### config.mk
export PLATFORM = asap7
export DESIGN_NAME = muldiv_seq_flat
export DESIGN_NICKNAME = d
export VERILOG_FILES = /design/src/rtl/muldiv_seq_if.sv /design/src/rtl/muldiv_seq.sv /design/src/flat_wrapper.sv
export SDC_FILE = /design/constraint.sdc
export NUM_CORES = 1
export LEC_CHECK = 0
export BUFFER_PORTS_ARGS = -buffer_cell BUFx3_ASAP7_75t_R
export CELL_PAD_IN_SITES_DETAIL_PLACEMENT = 1
export CELL_PAD_IN_SITES_GLOBAL_PLACEMENT = 1
export CORE_MARGIN = 1
export CORE_UTILIZATION = 44
export CORNER = TC
export DETAILED_ROUTE_END_ITERATION = 8
export GPL_TIMING_DRIVEN = 0
export PLACE_DENSITY_LB_ADDON = 0.1
export SYNTH_ARGS = -nofsm -noshare
export SYNTH_HDL_FRONTEND = slang
export SYNTH_SLANG_ARGS = --single-unit
### constraint.sdc
# times in ps, capacitances in fF
create_clock -name clk -period 550 [get_ports clk]
set_input_delay 82.5 -clock clk [delete_from_list [all_inputs] [get_ports clk]]
set_output_delay 82.5 -clock clk [all_outputs]
set_load 2 [all_outputs]
### src/rtl/muldiv_seq_if.sv
`default_nettype none
// ============================================================================
// Module      : muldiv_seq_if
// Description : EX-stage request/response bundle for the multiply/divide
//               sequencer. The master modport drives MULT/DIV issue and
//               MFHI/MFLO reads. The slave modport returns the stall, busy,
//               read data and architectural HI/LO.
// Signals     : flush, Start_EX, InstrVal_EX, Op_EX, SrcA_EX[31:0],
//               SrcB_EX[31:0], MfReq_EX, MfSel_EX        (master -> slave)
//               MdStall, Busy, MfData_EX[31:0], Hi[31:0],
//               Lo[31:0]                                  (slave -> master)
// Revision    : 1.0 - initial release
// ============================================================================
interface muldiv_seq_if;
    logic        flush;
    logic        Start_EX;
    logic        InstrVal_EX;
    logic        Op_EX;
    logic [31:0] SrcA_EX;
    logic [31:0] SrcB_EX;
    logic        MfReq_EX;
    logic        MfSel_EX;
    logic        MdStall;
    logic        Busy;
    logic [31:0] MfData_EX;
    logic [31:0] Hi;
    logic [31:0] Lo;

    modport master (
        output flush, Start_EX, InstrVal_EX, Op_EX, SrcA_EX, SrcB_EX,
               MfReq_EX, MfSel_EX,
        input  MdStall, Busy, MfData_EX, Hi, Lo
    );

    modport slave (
        input  flush, Start_EX, InstrVal_EX, Op_EX, SrcA_EX, SrcB_EX,
               MfReq_EX, MfSel_EX,
        output MdStall, Busy, MfData_EX, Hi, Lo
    );
endinterface
`default_nettype wire

### src/rtl/muldiv_seq.sv
`default_nettype none
// ============================================================================
// Module      : muldiv_seq
// Description : Iterative signed 32-bit MULT/DIV sequencer that owns HI/LO.
//               An accepted operation runs 32 radix-2 iterations on operand
//               magnitudes, then takes one sign-fixup cycle that commits HI/LO.
//               Start-to-result latency is 33 cycles.
// Ports       : clk   - core clock, rising edge
//               reset - asynchronous, active-high, clears all state
//               bus   - muldiv_seq_if.slave (issue, MFHI/MFLO, stall, HI/LO)
// Revision    : 1.0 - initial release
// ============================================================================
module muldiv_seq (
    input  wire logic     clk,
    input  wire logic     reset,
    muldiv_seq_if.slave   bus
);

    localparam logic [1:0] S_IDLE  = 2'd0;
    localparam logic [1:0] S_RUN   = 2'd1;
    localparam logic [1:0] S_FIXUP = 2'd2;

    logic [1:0]  r_state;
    logic [4:0]  r_count;
    logic [31:0] r_acc_hi;
    logic [31:0] r_acc_lo;
    logic [31:0] r_opnd;      // multiplicand (MULT) or divisor (DIV) magnitude
    logic        r_op;        // 0 = MULT, 1 = DIV
    logic        r_res_neg;   // product/quotient sign
    logic        r_rem_neg;   // remainder takes the dividend's sign
    logic        r_div0;
    logic [31:0] r_hi;
    logic [31:0] r_lo;

    logic        w_idle;
    logic        w_req;
    logic        w_accept;
    logic [31:0] w_mag_a;
    logic [31:0] w_mag_b;
    logic [32:0] w_mul_sum;
    logic [32:0] w_div_shift;
    logic [33:0] w_div_diff;
    logic        w_div_ok;
    logic [63:0] w_prod;
    logic [63:0] w_prod_s;
    logic [31:0] w_quo;
    logic [31:0] w_rem;

    assign w_idle   = (r_state == S_IDLE);
    assign w_req    = (bus.Start_EX | bus.MfReq_EX) & bus.InstrVal_EX & ~bus.flush;
    assign w_accept = w_idle & bus.Start_EX & bus.InstrVal_EX & ~bus.flush;

    // Two's-complement magnitudes; 32'h80000000 maps to itself, which is the
    // correct unsigned magnitude.
    assign w_mag_a = bus.SrcA_EX[31] ? (~bus.SrcA_EX + 32'd1) : bus.SrcA_EX;
    assign w_mag_b = bus.SrcB_EX[31] ? (~bus.SrcB_EX + 32'd1) : bus.SrcB_EX;

    // MULT step: the multiplier sits in acc_lo and shifts out LSB-first while
    // the product grows in from the top.
    assign w_mul_sum = {1'b0, r_acc_hi} + (r_acc_lo[0] ? {1'b0, r_opnd} : 33'd0);

    // DIV step: shift the next dividend bit into the partial remainder and
    // trial-subtract. The partial remainder is always below the divisor, so
    // the 33-bit shifted value never overflows the 34-bit difference.
    assign w_div_shift = {r_acc_hi, r_acc_lo[31]};
    assign w_div_diff  = {1'b0, w_div_shift} - {2'b00, r_opnd};
    assign w_div_ok    = ~w_div_diff[33];

    assign w_prod   = {r_acc_hi, r_acc_lo};
    assign w_prod_s = r_res_neg ? (~w_prod + 64'd1) : w_prod;
    // A zero divisor leaves the dividend magnitude in the remainder, so the
    // remainder sign fixup gives back the original dividend in HI.
    assign w_quo    = r_div0 ? 32'hFFFF_FFFF
                             : (r_res_neg ? (~r_acc_lo + 32'd1) : r_acc_lo);
    assign w_rem    = r_rem_neg ? (~r_acc_hi + 32'd1) : r_acc_hi;

    always_ff @(posedge clk or posedge reset) begin
        if (reset) begin
            r_state   <= S_IDLE;
            r_count   <= 5'd0;
            r_acc_hi  <= 32'd0;
            r_acc_lo  <= 32'd0;
            r_opnd    <= 32'd0;
            r_op      <= 1'b0;
            r_res_neg <= 1'b0;
            r_rem_neg <= 1'b0;
            r_div0    <= 1'b0;
            r_hi      <= 32'd0;
            r_lo      <= 32'd0;
        end else begin
            case (r_state)
                S_IDLE: begin
                    if (w_accept) begin
                        r_op      <= bus.Op_EX;
                        r_res_neg <= bus.SrcA_EX[31] ^ bus.SrcB_EX[31];
                        r_rem_neg <= bus.SrcA_EX[31];
                        r_div0    <= bus.Op_EX & (bus.SrcB_EX == 32'd0);
                        r_count   <= 5'd31;
                        r_acc_hi  <= 32'd0;
                        r_acc_lo  <= bus.Op_EX ? w_mag_a : w_mag_b;
                        r_opnd    <= bus.Op_EX ? w_mag_b : w_mag_a;
                        r_state   <= S_RUN;
                    end
                end
                S_RUN: begin
                    if (r_op) begin
                        r_acc_hi <= w_div_ok ? w_div_diff[31:0] : w_div_shift[31:0];
                        r_acc_lo <= {r_acc_lo[30:0], w_div_ok};
                    end else begin
                        {r_acc_hi, r_acc_lo} <= {w_mul_sum, r_acc_lo[31:1]};
                    end
                    r_count <= r_count - 5'd1;
                    if (r_count == 5'd0) begin
                        r_state <= S_FIXUP;
                    end
                end
                S_FIXUP: begin
                    if (r_op) begin
                        r_hi <= w_rem;
                        r_lo <= w_quo;
                    end else begin
                        r_hi <= w_prod_s[63:32];
                        r_lo <= w_prod_s[31:0];
                    end
                    r_state <= S_IDLE;
                end
                default: r_state <= S_IDLE;
            endcase
        end
    end

    assign bus.MdStall   = w_req & ~w_idle;
    assign bus.Busy      = ~w_idle;
    assign bus.MfData_EX = bus.MfSel_EX ? r_lo : r_hi;
    assign bus.Hi        = r_hi;
    assign bus.Lo        = r_lo;

endmodule
`default_nettype wire

### src/flat_wrapper.sv
// flat-port wrapper written by rule: the top's interface ports become plain ports
module muldiv_seq_flat 
  (clk, reset, bus_flush, bus_Start_EX, bus_InstrVal_EX, bus_Op_EX, bus_SrcA_EX, bus_SrcB_EX, bus_MfReq_EX, bus_MfSel_EX, bus_MdStall, bus_Busy, bus_MfData_EX, bus_Hi, bus_Lo);
  muldiv_seq_if bus_i ();
  input  wire logic clk;
  input  wire logic reset;
  input wire logic [$bits(bus_i.flush)-1:0] bus_flush;
  input wire logic [$bits(bus_i.Start_EX)-1:0] bus_Start_EX;
  input wire logic [$bits(bus_i.InstrVal_EX)-1:0] bus_InstrVal_EX;
  input wire logic [$bits(bus_i.Op_EX)-1:0] bus_Op_EX;
  input wire logic [$bits(bus_i.SrcA_EX)-1:0] bus_SrcA_EX;
  input wire logic [$bits(bus_i.SrcB_EX)-1:0] bus_SrcB_EX;
  input wire logic [$bits(bus_i.MfReq_EX)-1:0] bus_MfReq_EX;
  input wire logic [$bits(bus_i.MfSel_EX)-1:0] bus_MfSel_EX;
  output wire logic [$bits(bus_i.MdStall)-1:0] bus_MdStall;
  output wire logic [$bits(bus_i.Busy)-1:0] bus_Busy;
  output wire logic [$bits(bus_i.MfData_EX)-1:0] bus_MfData_EX;
  output wire logic [$bits(bus_i.Hi)-1:0] bus_Hi;
  output wire logic [$bits(bus_i.Lo)-1:0] bus_Lo;
  assign bus_i.flush = bus_flush;
  assign bus_i.Start_EX = bus_Start_EX;
  assign bus_i.InstrVal_EX = bus_InstrVal_EX;
  assign bus_i.Op_EX = bus_Op_EX;
  assign bus_i.SrcA_EX = bus_SrcA_EX;
  assign bus_i.SrcB_EX = bus_SrcB_EX;
  assign bus_i.MfReq_EX = bus_MfReq_EX;
  assign bus_i.MfSel_EX = bus_MfSel_EX;
  assign bus_MdStall = bus_i.MdStall;
  assign bus_Busy = bus_i.Busy;
  assign bus_MfData_EX = bus_i.MfData_EX;
  assign bus_Hi = bus_i.Hi;
  assign bus_Lo = bus_i.Lo;
  muldiv_seq u_core (.clk(clk), .reset(reset), .bus(bus_i));
endmodule
Word level (Yosys, flattened, before mapping)
Index checks and enable logic that the tools add are counted.

Register bits: 171. Output and inout port bits: 98. Word-level logic and storage cells: 71.

Add/sub/neg operators: 8. Equality and inequality tests: 4. Multiplexer cells: 24. Bitwise operators: 17. Reduce and logical (&&, ||, !) cells: 7.

Operators with widths (count): 32-bit 2-to-1 mux (16); 32-bit by 1-bit adder with 32-bit output (second input constant) (4); 32-bit NOT (4); 32-bit case mux with 2 select lines (2); 64-bit by 1-bit adder with 64-bit output (second input constant) (1); 64-bit 2-to-1 mux (1); 64-bit NOT (1); 33-bit by 32-bit subtractor with 34-bit output (1); 32-bit by 33-bit adder with 33-bit output (1); 32-bit zero test (1); 5-bit case mux with 2 select lines (1); 1-bit bitwise AND (7); 2-bit AND reduction (3); 5-bit zero test (1); 5-bit 2-to-1 mux (1); 5-bit by 1-bit subtractor with 5-bit output (second input constant) (1); 2-bit 2-to-1 mux (2); 2-bit case mux with 2 select lines (1); 1-bit NOT (3); 2-bit by 1-bit equality test with 1-bit output (second input constant) (1); 2-bit equality test (second input constant) (1); 2-bit zero test (1); 2-bit by 1-bit inequality test with 1-bit output (second input constant) (1); 2-bit inequality test (second input constant) (1); other kinds (3) (3).

Longest topological paths before layout
Gate-level depths: netlist of run 1.

Word-level depth: 6. Depth in mapped cells: 18. Mapped depth without buffers: 12.

Worst setup path before layout of run 1
OpenSTA, ideal clock, no wires.

Path type: reg2reg. Start: register u_core.r_acc_lo[0]. End: register u_core.r_acc_hi[31]. Setup time: 18.8 ps. Data arrival time: 590.5 ps. Data required time: 531.2 ps. Setup slack: -59.3 ps. Cell stages (with the launch flop): 19. Clock period less this slack: 609.3 ps. Cell sequence: DFFASRHQNx1 BUFx3 BUFx2 BUFx2 BUFx2 BUFx2 BUFx2 OR2x2 FAx1 INVx1 AO21x1 OA33x2 AO21x1 AO221x1 AOI211x1 OR2x2 AO21x1 AND5x1 OA21x2.

Longest elaborated chain between the ends: 4.

RTL lines: start: declaration (line muldiv_seq.sv:26) `logic [31:0] r_acc_lo;`; start signal: assignment (line muldiv_seq.sv:100) `r_acc_lo <= bus.Op_EX ? w_mag_a : w_mag_b;`; start signal: assignment (line muldiv_seq.sv:108) `r_acc_lo <= {r_acc_lo[30:0], w_div_ok};`; start signal: assignment (line muldiv_seq.sv:110) `{r_acc_hi, r_acc_lo} <= {w_mul_sum, r_acc_lo[31:1]};`; 32-bit 2-to-1 mux (line muldiv_seq.sv:60) `assign w_mul_sum = {1'b0, r_acc_hi} + (r_acc_lo[0] ? {1'b0, r_opnd} : 33'd0);`; 32-bit by 33-bit adder with 33-bit output (line muldiv_seq.sv:60); 32-bit 2-to-1 mux (line muldiv_seq.sv:106) `if (r_op) begin`; 32-bit case mux with 2 select lines (line muldiv_seq.sv:91) `case (r_state)`; end signal: assignment (line muldiv_seq.sv:107) `r_acc_hi <= w_div_ok ? w_div_diff[31:0] : w_div_shift[31:0];`; end signal: assignment (line muldiv_seq.sv:110); end: declaration (line muldiv_seq.sv:25) `logic [31:0] r_acc_hi;`.

Every way passes these cells. A chain may end at the register's enable or synchronous reset.

Worst setup path in the final report of run 1
Start: register u_core.r_acc_lo[0]. End: register u_core.r_acc_hi[26].

Same word-level chain as after synthesis.

==> reports/qor.csv, run 1 <==
stage,metric,value,unit
timing,hold_ws,17.0,ps
yosys,Yosys top cell by area,DFFASRHQNx1,
detailed_routing,WL/cell,3.41,um
yosys,Most used DFF post-synth,DFFASRHQNx1,
yosys,Cell variety after synth,44,
setup_path,worst-path maximum fanout,17,
die,Initial Utilization,44.4,%
detailed_routing,Vias per Instance,8.49,
global_routing,largest net degree at the start of global routing,51,
place,Post-Place Cell Area,305,um^2
die,row count,92,
setup_path,Critical Path RT,618,ps
detailed_routing,drc violations,0,
setup_path,r2r setup slk,3,ps
clock_network,clk slew on worst S/H paths,16,ps
yosys,Yosys warnings,1,
finish,Area Growth Syn to Fin,14.3,%
job,max-cap viol count,0,
finish,fin nets,2672,
die,Die Wd,27.0,um
power_and_ir_drop,Leak,252,nW
status,status,"complete, no violations",
timing,endpoints failing hold,0,
yosys,Synth Area per Inst,0.124,um^2
die,Chip Height,27.0,um
detailed_routing,M3 wire length,4720,um
clock_network,worst-skew pair later-pin latency,91,ps
clock_network,Root Buffer,BUFx8,
place,input/output buffers,166,
clock_network,TritonCTS buffer count,17,
detailed_routing,DR pass1 iterations,4,
die,die area,731,um^2
global_routing,vias in the first global route,21100,
timing,Setup TNS,0,ps
timing,Worst-Margin Slew,113,ps
timing,Slew headroom,64.8,%
die,core box area,621,um^2
setup_path,worst path arrival time,615,ps
yosys,Synth top area share,23.5,%
global_routing,Tot GR Track Use,15.4,%
power_and_ir_drop,peak supply drop,5.39,mV
die,# IOs,170,
timing,RSZ-0062 raised after global routing,yes,
place,Post-DP HPWL,7700,um
timing,Worst Clk Skew,13.9,ps
setup_path,crit path kind,reg -> reg,
place,RD Place Congestion,0.630,
setup_path,crit end category,flip-flop,
timing,period utilisation layout,99.4,%
detailed_routing,vias after detailed routing,23700,
global_routing,total grt overflow,0,
clock_network,Max clock buf depth,2,
detailed_routing,WL M4,892,um
place,Setup WS pre-CTS,-114,ps
timing,fmax,1830,MHz
yosys,Yosys reg bits,171,
finish,fin area,315,um^2
detailed_routing,M2 Wirelength,3670,um
yosys,ranking of synthesized cells by area,"DFFASRHQNx1 (24%), XNOR2x2 (12%), AO21x1 (7.1%), AND2x2 (6.5%), OA21x2 (5.3%)",
detailed_routing,Post-Route WL,9530,um
power_and_ir_drop,power per cell area,16100,nW/um^2
detailed_routing,post-route antenna net violation count,0,
timing,post-layout min period,547,ps
hold_path,type of the worst min-delay path,in -> async,
global_routing,first-pass GRT wire length,13600,um
clock_network,CTS tree,built,
yosys,"Cell Area, Synth",276,um^2
timing,final worst setup slack,3.03,ps
yosys,post-synthesis sequential area ratio,23.5,%
clock_network,clk sink count,171,
yosys,Cells after Synth,2229,
yosys,fraction of registers with async set/reset,100,%
finish,share of cells above drive strength 1,46.5,%
setup_path,Setup crit start kind,flip-flop,
timing,endpoints failing setup,0,
finish,n_diodes,0,
detailed_routing,Initial DRC Count,524,
timing,Max Slew Vio Count,0,
clock_network,CTS H-tree depth,4,
[synth_stat cells (all sizes together) (5+ instances only)]
cell / count
AND2: 204
OR5: 6
AND3: 76
OA22: 5
XNOR2: 212
OR3: 62
AOI21: 44
AO31: 8
AO221: 18
AO22: 19
AO21: 226
AOI22: 37
AO211: 5
AND5: 15
XOR2: 48
DFFASRHQN: 171
OAI22: 9
OA31: 6
AO222: 19
OR2: 73
OR4: 20
OA21: 142
AO32: 36
AOI211: 5
BUF: 181
NOR2: 75
MAJ: 36
NAND2: 143
OA211: 69
AND4: 41
INV: 165
OAI21: 42
[cell families after synthesis]
logic type	after synthesis	share of synthesized area (%)
fa+ha+maj	38	1.86
simple gates	720	23.5
flops	171	23.5
xor+xnor	260	15.2
buf+inv	346	7.57
other cells	1	0.0159
compound gates	693	28.4
[through the flow]
step / cells / power (mW) / utilization, %
floorplan: 2399 / 3.93 / -
global placement: 2749 / 4.52 / 48.9
detailed placement: 2752 / 4.55 / 49.1
CTS: 2787 / 5.01 / 50.6
global route: 2795 / 5.21 / 50.7
finish: 2795 / 5.07 / 50.7
[power breakdown]
| part | switching [mW] | internal (mW) | total [mW] |
|---|---|---|---|
| Clock | 0.204 | 0.230 | 0.434 |
| Sequential | 0.149 | 0.557 | 0.707 |
| Combinational | 1.93 | 2.00 | 3.93 |
| Total | 2.28 | 2.79 | 5.07 |
[sequential cells by signal, indices dropped and copies added (netlist names)]
name	count
u_core.r_opnd	32
u_core.r_acc_lo	32
u_core.bus.Hi	32
u_core.r_rem_neg	1
u_core.r_acc_hi	32
u_core.r_res_neg	1
u_core.r_div0	1
u_core.bus.Lo	32
u_core.r_state	2
u_core.r_op	1
u_core.r_count	5
[path summary, 6_finish.rpt]
path | startpoint | endpoint | cells past startpoint
max in group asynchronous | reset | u_core.r_opnd[20]$_DFFE_PP0P_ | 6
min reg2reg | u_core.bus.Lo[12]$_DFFE_PP0P_ | u_core.bus.Lo[12]$_DFFE_PP0P_ | 1
min in group clk | bus_SrcB_EX[30] | u_core.r_div0$_DFFE_PP0P_ | 4
max reg2reg | u_core.r_acc_lo[0]$_DFFE_PP0P_ | u_core.r_acc_hi[26]$_DFFE_PP0P_ | 13
max | u_core.r_acc_lo[0]$_DFFE_PP0P_ | u_core.r_acc_hi[26]$_DFFE_PP0P_ | 13
min | reset | u_core.bus.Lo[11]$_DFFE_PP0P_ | 3
[critical path, cell delays in order (launching register included)]
cell         delay [ps]
DFFASRHQNx1          59
BUFx10               26
BUFx3                45
BUFx4f               47
BUFx3                42
BUFx3                41
AOI21x1              28
AO21x1               26
OR3x1                41
AO31x2               31
AO21x1               33
XOR2x2               39
AO32x1               26
AO31x2               25
[cell type report]
type / instances / area (um^2)
Buffer: 179 / 14.3
Clock buffer: 17 / 5.31
Clock inverter: 15 / 3.54
Fill cell: 4379 / 306
Inverter: 165 / 7.29
Multi-Input combinational cell: 1711 / 190
Sequential cell: 171 / 64.8
Tap cell: 184 / 5.37
Tie cell: 171 / 7.48
Timing Repair Buffer: 182 / 17.0
[placed cells by master (no fill, tap or decap), drive strengths merged, types with 62 or more instances in the layout]
cell       Yosys  final
XNOR2        212    212
OA211         69     69
OA21         142    142
DFFASRHQN    171    171
OR3           62     62
TIEHI          1    171
BUF          181    378
NOR2          75     75
INV          165    172
AO21         226    226
NAND2        143    143
OR2           73     73
AND2         204    204
AND3          76     76
[layer usage]
layer	global-route usage [%]	up-vias	share of wire, %
M1	-	8292	-
M2	35.8	13700	39
M3	31.9	1542	50
M4	3.90	150	9.4
M5	3.25	0	2.6
M6	0	0	0
M7	0	-	0
[what timing repair did]
item / CTS / global route
endpoints found under the setup margin: 14 / 5
gates resized for setup: 16 / 2
setup buffers: 4 / 8
endpoints found under the hold margin: 3 / 0
pin swaps: 2 / 8
hold buffers: 1 / 0
Note: power is estimated with default switching activity, not from simulation.
==> run 2, diff against run 1 <==
--- a/config.mk
+++ b/config.mk
@@ -9,8 +9,9 @@
 export CELL_PAD_IN_SITES_DETAIL_PLACEMENT = 1
 export CELL_PAD_IN_SITES_GLOBAL_PLACEMENT = 1
 export CORE_MARGIN = 1
-export CORE_UTILIZATION = 44
+export CORE_UTILIZATION = 45
 export CORNER = TC
+export CTS_BUF_LIST = BUFx8_ASAP7_75t_R
 export DETAILED_ROUTE_END_ITERATION = 8
 export GPL_TIMING_DRIVEN = 0
 export PLACE_DENSITY_LB_ADDON = 0.1
==> reports/qor.csv, run 2 (synthesis gave the netlist of run 1 again) <==
stage,metric,value,unit,change
detailed_routing,WL M4,978,um,was 892 um
timing,post-layout min period,545,ps,was 547 ps
power_and_ir_drop,power per cell area,15800,nW/um^2,"was 16,100 nW/um^2"
finish,"commonest cells after routing, fill and taps aside","AO21x1 (224), AND2x2 (204), XNOR2x2 (199)",,unchanged
global_routing,total grt overflow,0,,unchanged
timing,Max Slew Vio Count,0,,unchanged
timing,fmax,1830,MHz,about the same
clock_network,worst-skew pair later-pin latency,73,ps,was 91 ps
detailed_routing,post-route antenna net violation count,0,,unchanged
hold_path,type of the worst min-delay path,in -> async,,unchanged
global_routing,largest net degree at the start of global routing,53,,was 51
die,# IOs,170,,unchanged
finish,Final Core Density,51.3,%,was 50.7%
clock_network,Max clock buf depth,2,,unchanged
power_and_ir_drop,Clk network pwr share,6.3,%,was 8.6%
detailed_routing,vias after detailed routing,23700,,about the same
finish,fin nets,2667,,"was 2,672"
job,max-cap viol count,0,,unchanged
detailed_routing,Initial DRC Count,525,,was 524
power_and_ir_drop,Leak,247,nW,was 252 nW
detailed_routing,Vias per Instance,8.49,,about the same
place,Post-DP HPWL,7610,um,was 7700 um
die,row count,91,,was 92
timing,hold_ws,15.1,ps,was 17.0 ps
timing,Worst-Margin Slew,155,ps,was 113 ps
clock_network,CTS tree,built,,unchanged
power_and_ir_drop,Design Power,4.93,mW,was 5.07 mW
timing,endpoints failing hold,0,,unchanged
place,RD Place Congestion,0.626,,was 0.630
setup_path,crit end category,flip-flop,,unchanged
power_and_ir_drop,Switching Fraction,45.7,%,was 45.0%
global_routing,Tot GR Track Use,15.7,%,was 15.4%
timing,endpoints failing setup,0,,unchanged
detailed_routing,M3 wire length,4720,um,about the same
finish,share of cells above drive strength 1,46.4,%,was 46.5%
setup_path,Critical Path RT,605,ps,was 618 ps
clock_network,clk slew on worst S/H paths,22,ps,was 16 ps
die,die area,716,um^2,was 731 um^2
detailed_routing,Post-Route WL,9430,um,was 9530 um
clock_network,CTS H-tree depth,4,,unchanged
power_and_ir_drop,Power Internal,2.68,mW,was 2.79 mW
setup_path,crit path kind,reg -> reg,,unchanged
clock_network,Root Buffer,BUFx8,,unchanged
power_and_ir_drop,sequential share of power,14.3,%,was 13.9%
timing,RSZ-0062 raised after global routing,no,,was yes
setup_path,worst path arrival time,600,ps,was 615 ps
finish,Area Growth Syn to Fin,13.1,%,was 14.3%
power_and_ir_drop,combinational power share,79.4,%,was 77.5%
detailed_routing,drc violations,0,,unchanged
clock_network,# hold bufs at CTS,0,,was 1
finish,"most common cell after layout, fill and taps aside",AO21x1,,unchanged
status,status,"complete, no violations",,unchanged
power_and_ir_drop,switching pwr,2.26,mW,was 2.28 mW
setup_path,Setup crit start kind,flip-flop,,unchanged
setup_path,worst-path maximum fanout,17,,unchanged
power_and_ir_drop,peak supply drop,4.78,mV,was 5.39 mV
detailed_routing,M2 Wirelength,3550,um,was 3670 um
detailed_routing,DR pass1 iterations,5,,was 4
place,input/output buffers,166,,unchanged
timing,period utilisation layout,99.1,%,was 99.4%
detailed_routing,WL/cell,3.38,um,was 3.41 um
clock_network,TritonCTS buffer count,17,,unchanged
clock_network,clk sink count,171,,unchanged
die,core box area,608,um^2,was 621 um^2
global_routing,vias in the first global route,20900,,"was 21,100"
die,Die Wd,26.8,um,was 27.0 um
global_routing,first-pass GRT wire length,13400,um,"was 13,600 um"
finish,n_diodes,0,,unchanged
die,Chip Height,26.8,um,was 27.0 um
timing,Worst Clk Skew,5.61,ps,was 13.9 ps
timing,Slew headroom,51.6,%,was 64.8%
die,Initial Utilization,45.4,%,was 44.4%
## run 2: stage by stage
| stage | cells | instance area, um^2 | setup slack [ps] | TNS [ps] |
|---|---|---|---|---|
| floorplan | 2399 | 284 | 1.41 | 0 |
| global placement | 2747 | 303 | -191 | -29887 |
| detailed placement | 2750 | 305 | -115 | -943 |
| CTS | 2785 | 312 | 1.15 | 0 |
| global route | 2788 | 312 | 3.21 | 0 |
| finish | 2788 | 312 | 4.77 | 0 |
## run 2: layer usage
| layer | part of all wire (%) | up-vias | GRT usage [%] |
|---|---|---|---|
| M7 | 0 | - | 0 |
| M2 | 38 | 13600 | 36.7 |
| M3 | 50 | 1669 | 33.0 |
| M1 | - | 8279 | - |
| M5 | 1.8 | 2 | 2.56 |
| M6 | 0 | 0 | 0 |
| M4 | 10 | 157 | 3.92 |
## run 2: area by class of cell
class                           instances  area (um^2)
Inverter                              165         7.29
Sequential cell                       171         64.8
Tie cell                              171         7.48
Multi-Input combinational cell       1711          190
Timing Repair Buffer                  178         16.6
Tap cell                              182         5.31
Clock buffer                           17         2.97
Clock inverter                         15         3.31
Buffer                                178         14.1
Fill cell                            4407          296
## run 2: path summary, 6_finish.rpt
path                                           startpoint                         endpoint  slack, ps  cells past startpoint
max                        u_core.r_acc_lo[0]$_DFFE_PP0P_  u_core.r_acc_hi[26]$_DFFE_PP0P_          5                     13
min                                                 reset    u_core.bus.Lo[11]$_DFFE_PP0P_         15                      2
max reg2reg                u_core.r_acc_lo[0]$_DFFE_PP0P_  u_core.r_acc_hi[26]$_DFFE_PP0P_          5                     13
min reg2reg                  u_core.bus.Lo[7]$_DFFE_PP0P_     u_core.bus.Lo[7]$_DFFE_PP0P_         62                      1
min in group clk                           bus_SrcB_EX[0]     u_core.r_opnd[0]$_DFFE_PP0P_         52                      4
max in group asynchronous                           reset  u_core.r_acc_hi[12]$_DFFE_PP0P_        357                      4
## run 2: repair_timing
item,4_1_cts,5_1_grt
pin swaps,6,8
gates resized for setup,15,4
setup endpoints to repair,14,6
setup buffers,5,4
## run 2: worst max-delay path, cell delays in order (launching register included)
cell and delay [ps]:
DFFASRHQNx1 62, BUFx10 29, BUFx3 40, BUFx4f 45, NOR2x1 16, XNOR2x2 41, AO32x1 35, OA211x2 48
OR3x1 42, AO31x2 30, AO21x1 34, XOR2x2 39, AO32x1 27, AO31x2 25
## run 2: power by group through the flow
| stage | sequential, mW | combinational (mW) | clock [mW] |
|---|---|---|---|
| floorplan | 0.684 | 3.24 | 0 |
| global placement | 0.711 | 3.80 | 0 |
| detailed placement | 0.712 | 3.84 | 0 |
| CTS | 0.702 | 3.87 | 0.315 |
| global route | 0.713 | 4.02 | 0.327 |
| finish | 0.704 | 3.92 | 0.313 |
==> run 3, diff against run 2 <==
--- a/config.mk
+++ b/config.mk
@@ -9,7 +9,7 @@
 export CELL_PAD_IN_SITES_DETAIL_PLACEMENT = 1
 export CELL_PAD_IN_SITES_GLOBAL_PLACEMENT = 1
 export CORE_MARGIN = 1
-export CORE_UTILIZATION = 45
+export CORE_UTILIZATION = 35
 export CORNER = TC
 export CTS_BUF_LIST = BUFx8_ASAP7_75t_R
 export DETAILED_ROUTE_END_ITERATION = 8
==> constraint.sdc (replaced) <==
# times in ps, capacitances in fF
create_clock -name clk -period 470 [get_ports clk]
set_input_delay 70.5 -clock clk [delete_from_list [all_inputs] [get_ports clk]]
set_output_delay 70.5 -clock clk [all_outputs]
set_load 2 [all_outputs]
==> reports/qor.csv, run 3 (synthesis gave the netlist of run 1 again) <==
stage,metric,value,unit,change
status,status,"finished, violations left",,"was complete, no violations"
status,failing checks,negative setup slack,,
clock_network,CTS tree,built,,unchanged
timing,hold_ws,9.45,ps,was 15.1 ps
place,input/output buffers,166,,unchanged
detailed_routing,Vias per Instance,8.24,,was 8.49
detailed_routing,DR pass1 iterations,4,,was 5
clock_network,TritonCTS buffer count,17,,unchanged
detailed_routing,drc violations,0,,unchanged
global_routing,largest net degree at the start of global routing,66,,was 53
power_and_ir_drop,peak supply drop,5.93,mV,was 4.78 mV
timing,endpoints failing setup,41,,was 0
finish,"most common cell after layout, fill and taps aside",BUFx3,,was AO21x1
finish,Area Growth Syn to Fin,16.6,%,was 13.1%
clock_network,clk slew on worst S/H paths,23,ps,was 22 ps
timing,Worst Clk Skew,7.53,ps,was 5.61 ps
timing,period utilisation layout,118,%,was 99.1%
timing,Slew headroom,62.0,%,was 51.6%
clock_network,clk sink count,171,,unchanged
clock_network,CTS H-tree depth,4,,unchanged
power_and_ir_drop,power per cell area,18400,nW/um^2,"was 15,800 nW/um^2"
detailed_routing,post-route antenna net violation count,0,,unchanged
detailed_routing,vias after detailed routing,24000,,"was 23,700"
die,# IOs,170,,unchanged
power_and_ir_drop,Design Power,5.92,mW,was 4.93 mW
place,Post-DP HPWL,8120,um,was 7610 um
clock_network,Max clock buf depth,2,,unchanged
timing,RSZ-0062 raised after global routing,yes,,was no
global_routing,Tot GR Track Use,13.4,%,was 15.7%
finish,# fillers,5050,,"was 4,407"
finish,fin nets,2715,,"was 2,667"
finish,fin area,322,um^2,was 312 um^2
clock_network,worst-skew pair later-pin latency,75,ps,was 73 ps
die,core box area,779,um^2,was 608 um^2
finish,n_diodes,0,,unchanged
detailed_routing,Post-Route WL,10200,um,was 9430 um
die,Die Wd,30.1,um,was 26.8 um
power_and_ir_drop,Leak,258,nW,was 247 nW
timing,Worst-Margin Slew,122,ps,was 155 ps
hold_path,type of the worst min-delay path,in -> async,,unchanged
detailed_routing,WL/cell,3.51,um,was 3.38 um
global_routing,vias in the first global route,21300,,"was 20,900"
detailed_routing,M3 wire length,5080,um,was 4720 um
global_routing,total grt overflow,0,,unchanged
timing,fmax,1800,MHz,was 1830 MHz
detailed_routing,WL M4,854,um,was 978 um
detailed_routing,M2 Wirelength,4020,um,was 3550 um
timing,Max Slew Vio Count,0,,unchanged
timing,final worst setup slack,-85.9,ps,was 4.77 ps
setup_path,worst path arrival time,610,ps,was 600 ps
die,Chip Height,30.1,um,was 26.8 um
place,RD Place Congestion,0.620,,was 0.626
setup_path,worst-path maximum fanout,4,,was 17
setup_path,crit path kind,reg -> reg,,unchanged
timing,endpoints failing hold,0,,unchanged
clock_network,Root Buffer,BUFx8,,unchanged
global_routing,first-pass GRT wire length,14300,um,"was 13,400 um"
die,die area,904,um^2,was 716 um^2
timing,Setup TNS,-942,ps,was 0 ps
setup_path,Critical Path RT,524,ps,was 605 ps
die,Initial Utilization,35.4,%,was 45.4%
detailed_routing,Initial DRC Count,474,,was 525
job,max-cap viol count,0,,unchanged
setup_path,Setup crit start kind,flip-flop,,unchanged
die,row count,103,,was 91
timing,post-layout min period,556,ps,was 545 ps
place,Post-Place Cell Area,308,um^2,was 305 um^2
finish,share of cells above drive strength 1,48.2,%,was 46.4%
setup_path,crit end category,flip-flop,,unchanged
finish,"commonest cells after routing, fill and taps aside","BUFx3 (226), AO21x1 (219), AND2x2 (204)",,"was AO21x1 (224), AND2x2 (204), XNOR2x2 (199)"
detailed_routing,max layer used,M5,,
run 3: metrics by stage:
stage | instances | setup slack, ps | util, %
2_1_floorplan | 2399 | -53.5 | -
3_3_place_gp | 2823 | -161 | 39.3
3_5_place_dp | 2826 | -159 | 39.5
4_1_cts | 2885 | -82.3 | 40.8
5_1_grt | 2912 | -94.5 | 41.3
6_report | 2912 | -85.9 | 41.3
run 3: report_power, final:
part	switching [mW]	internal, mW
Sequential	0.172	0.650
Clock	0.207	0.146
Combinational	2.31	2.44
run 3: metal layers:
layer | vias to the layer above | GRT usage (%)
M7 | - | 0
M6 | 0 | 0
M5 | 0 | 2.81
M4 | 170 | 3.35
M3 | 1412 | 28.0
M2 | 14000 | 30.8
M1 | 8377 | -
run 3: area by class of cell:
class | count | area [um^2] | area share, %
plain buffers | 180 | 15.1 | 4.68
repair buffers | 223 | 21.2 | 6.59
flip-flops and latches | 171 | 64.8 | 20.2
clock inverters | 15 | 3.47 | 1.08
multi-input cells | 1712 | 192 | 59.6
tie cells | 171 | 7.48 | 2.33
inverters | 165 | 7.44 | 2.31
clock buffers | 17 | 2.97 | 0.925
well taps | 258 | 7.52 | 2.34
run 3: final timing paths:
| kind | startpoint | slack [ps] | endpoint | depth (start not counted) |
|---|---|---|---|---|
| setup / recovery | u_core.r_acc_lo[0]$_DFFE_PP0P_ | -86 | u_core.r_acc_hi[31]$_DFFE_PP0P_ | 17 |
| hold / removal | reset | 9 | u_core.bus.Lo[11]$_DFFE_PP0P_ | 3 |
| setup reg to reg | u_core.r_acc_lo[0]$_DFFE_PP0P_ | -86 | u_core.r_acc_hi[31]$_DFFE_PP0P_ | 17 |
| hold reg to reg | u_core.r_div0$_DFFE_PP0P_ | 61 | u_core.r_div0$_DFFE_PP0P_ | 1 |
| max in group asynchronous | reset | 261 | u_core.r_opnd[9]$_DFFE_PP0P_ | 6 |
| min in group clk | bus_SrcB_EX[0] | 39 | u_core.r_opnd[0]$_DFFE_PP0P_ | 4 |
run 3: timing repair:
item / in CTS / in global routing
endpoints found under the setup margin: 33 / 41
hold buffers: 1 / 0
cloned: 2 / 1
gates resized for setup: 48 / 15
setup buffers: 25 / 26
endpoints found under the hold margin: 6 / 0
pin swaps: 30 / 46
run 3: worst max-delay path, stage by stage (launching register included):
cell	delay (ps)
DFFASRHQNx1	63
BUFx6f	24
BUFx12f	18
BUFx12f	17
BUFx12f	17
BUFx12f	18
OR2x2	24
FAx1	27
INVx1	23
AO21x1	26
OA33x2	38
AO21x2	31
AO221x1	35
AOI211x1	30
OR2x2	30
AO21x1	26
AND5x1	49
OA21x2	29
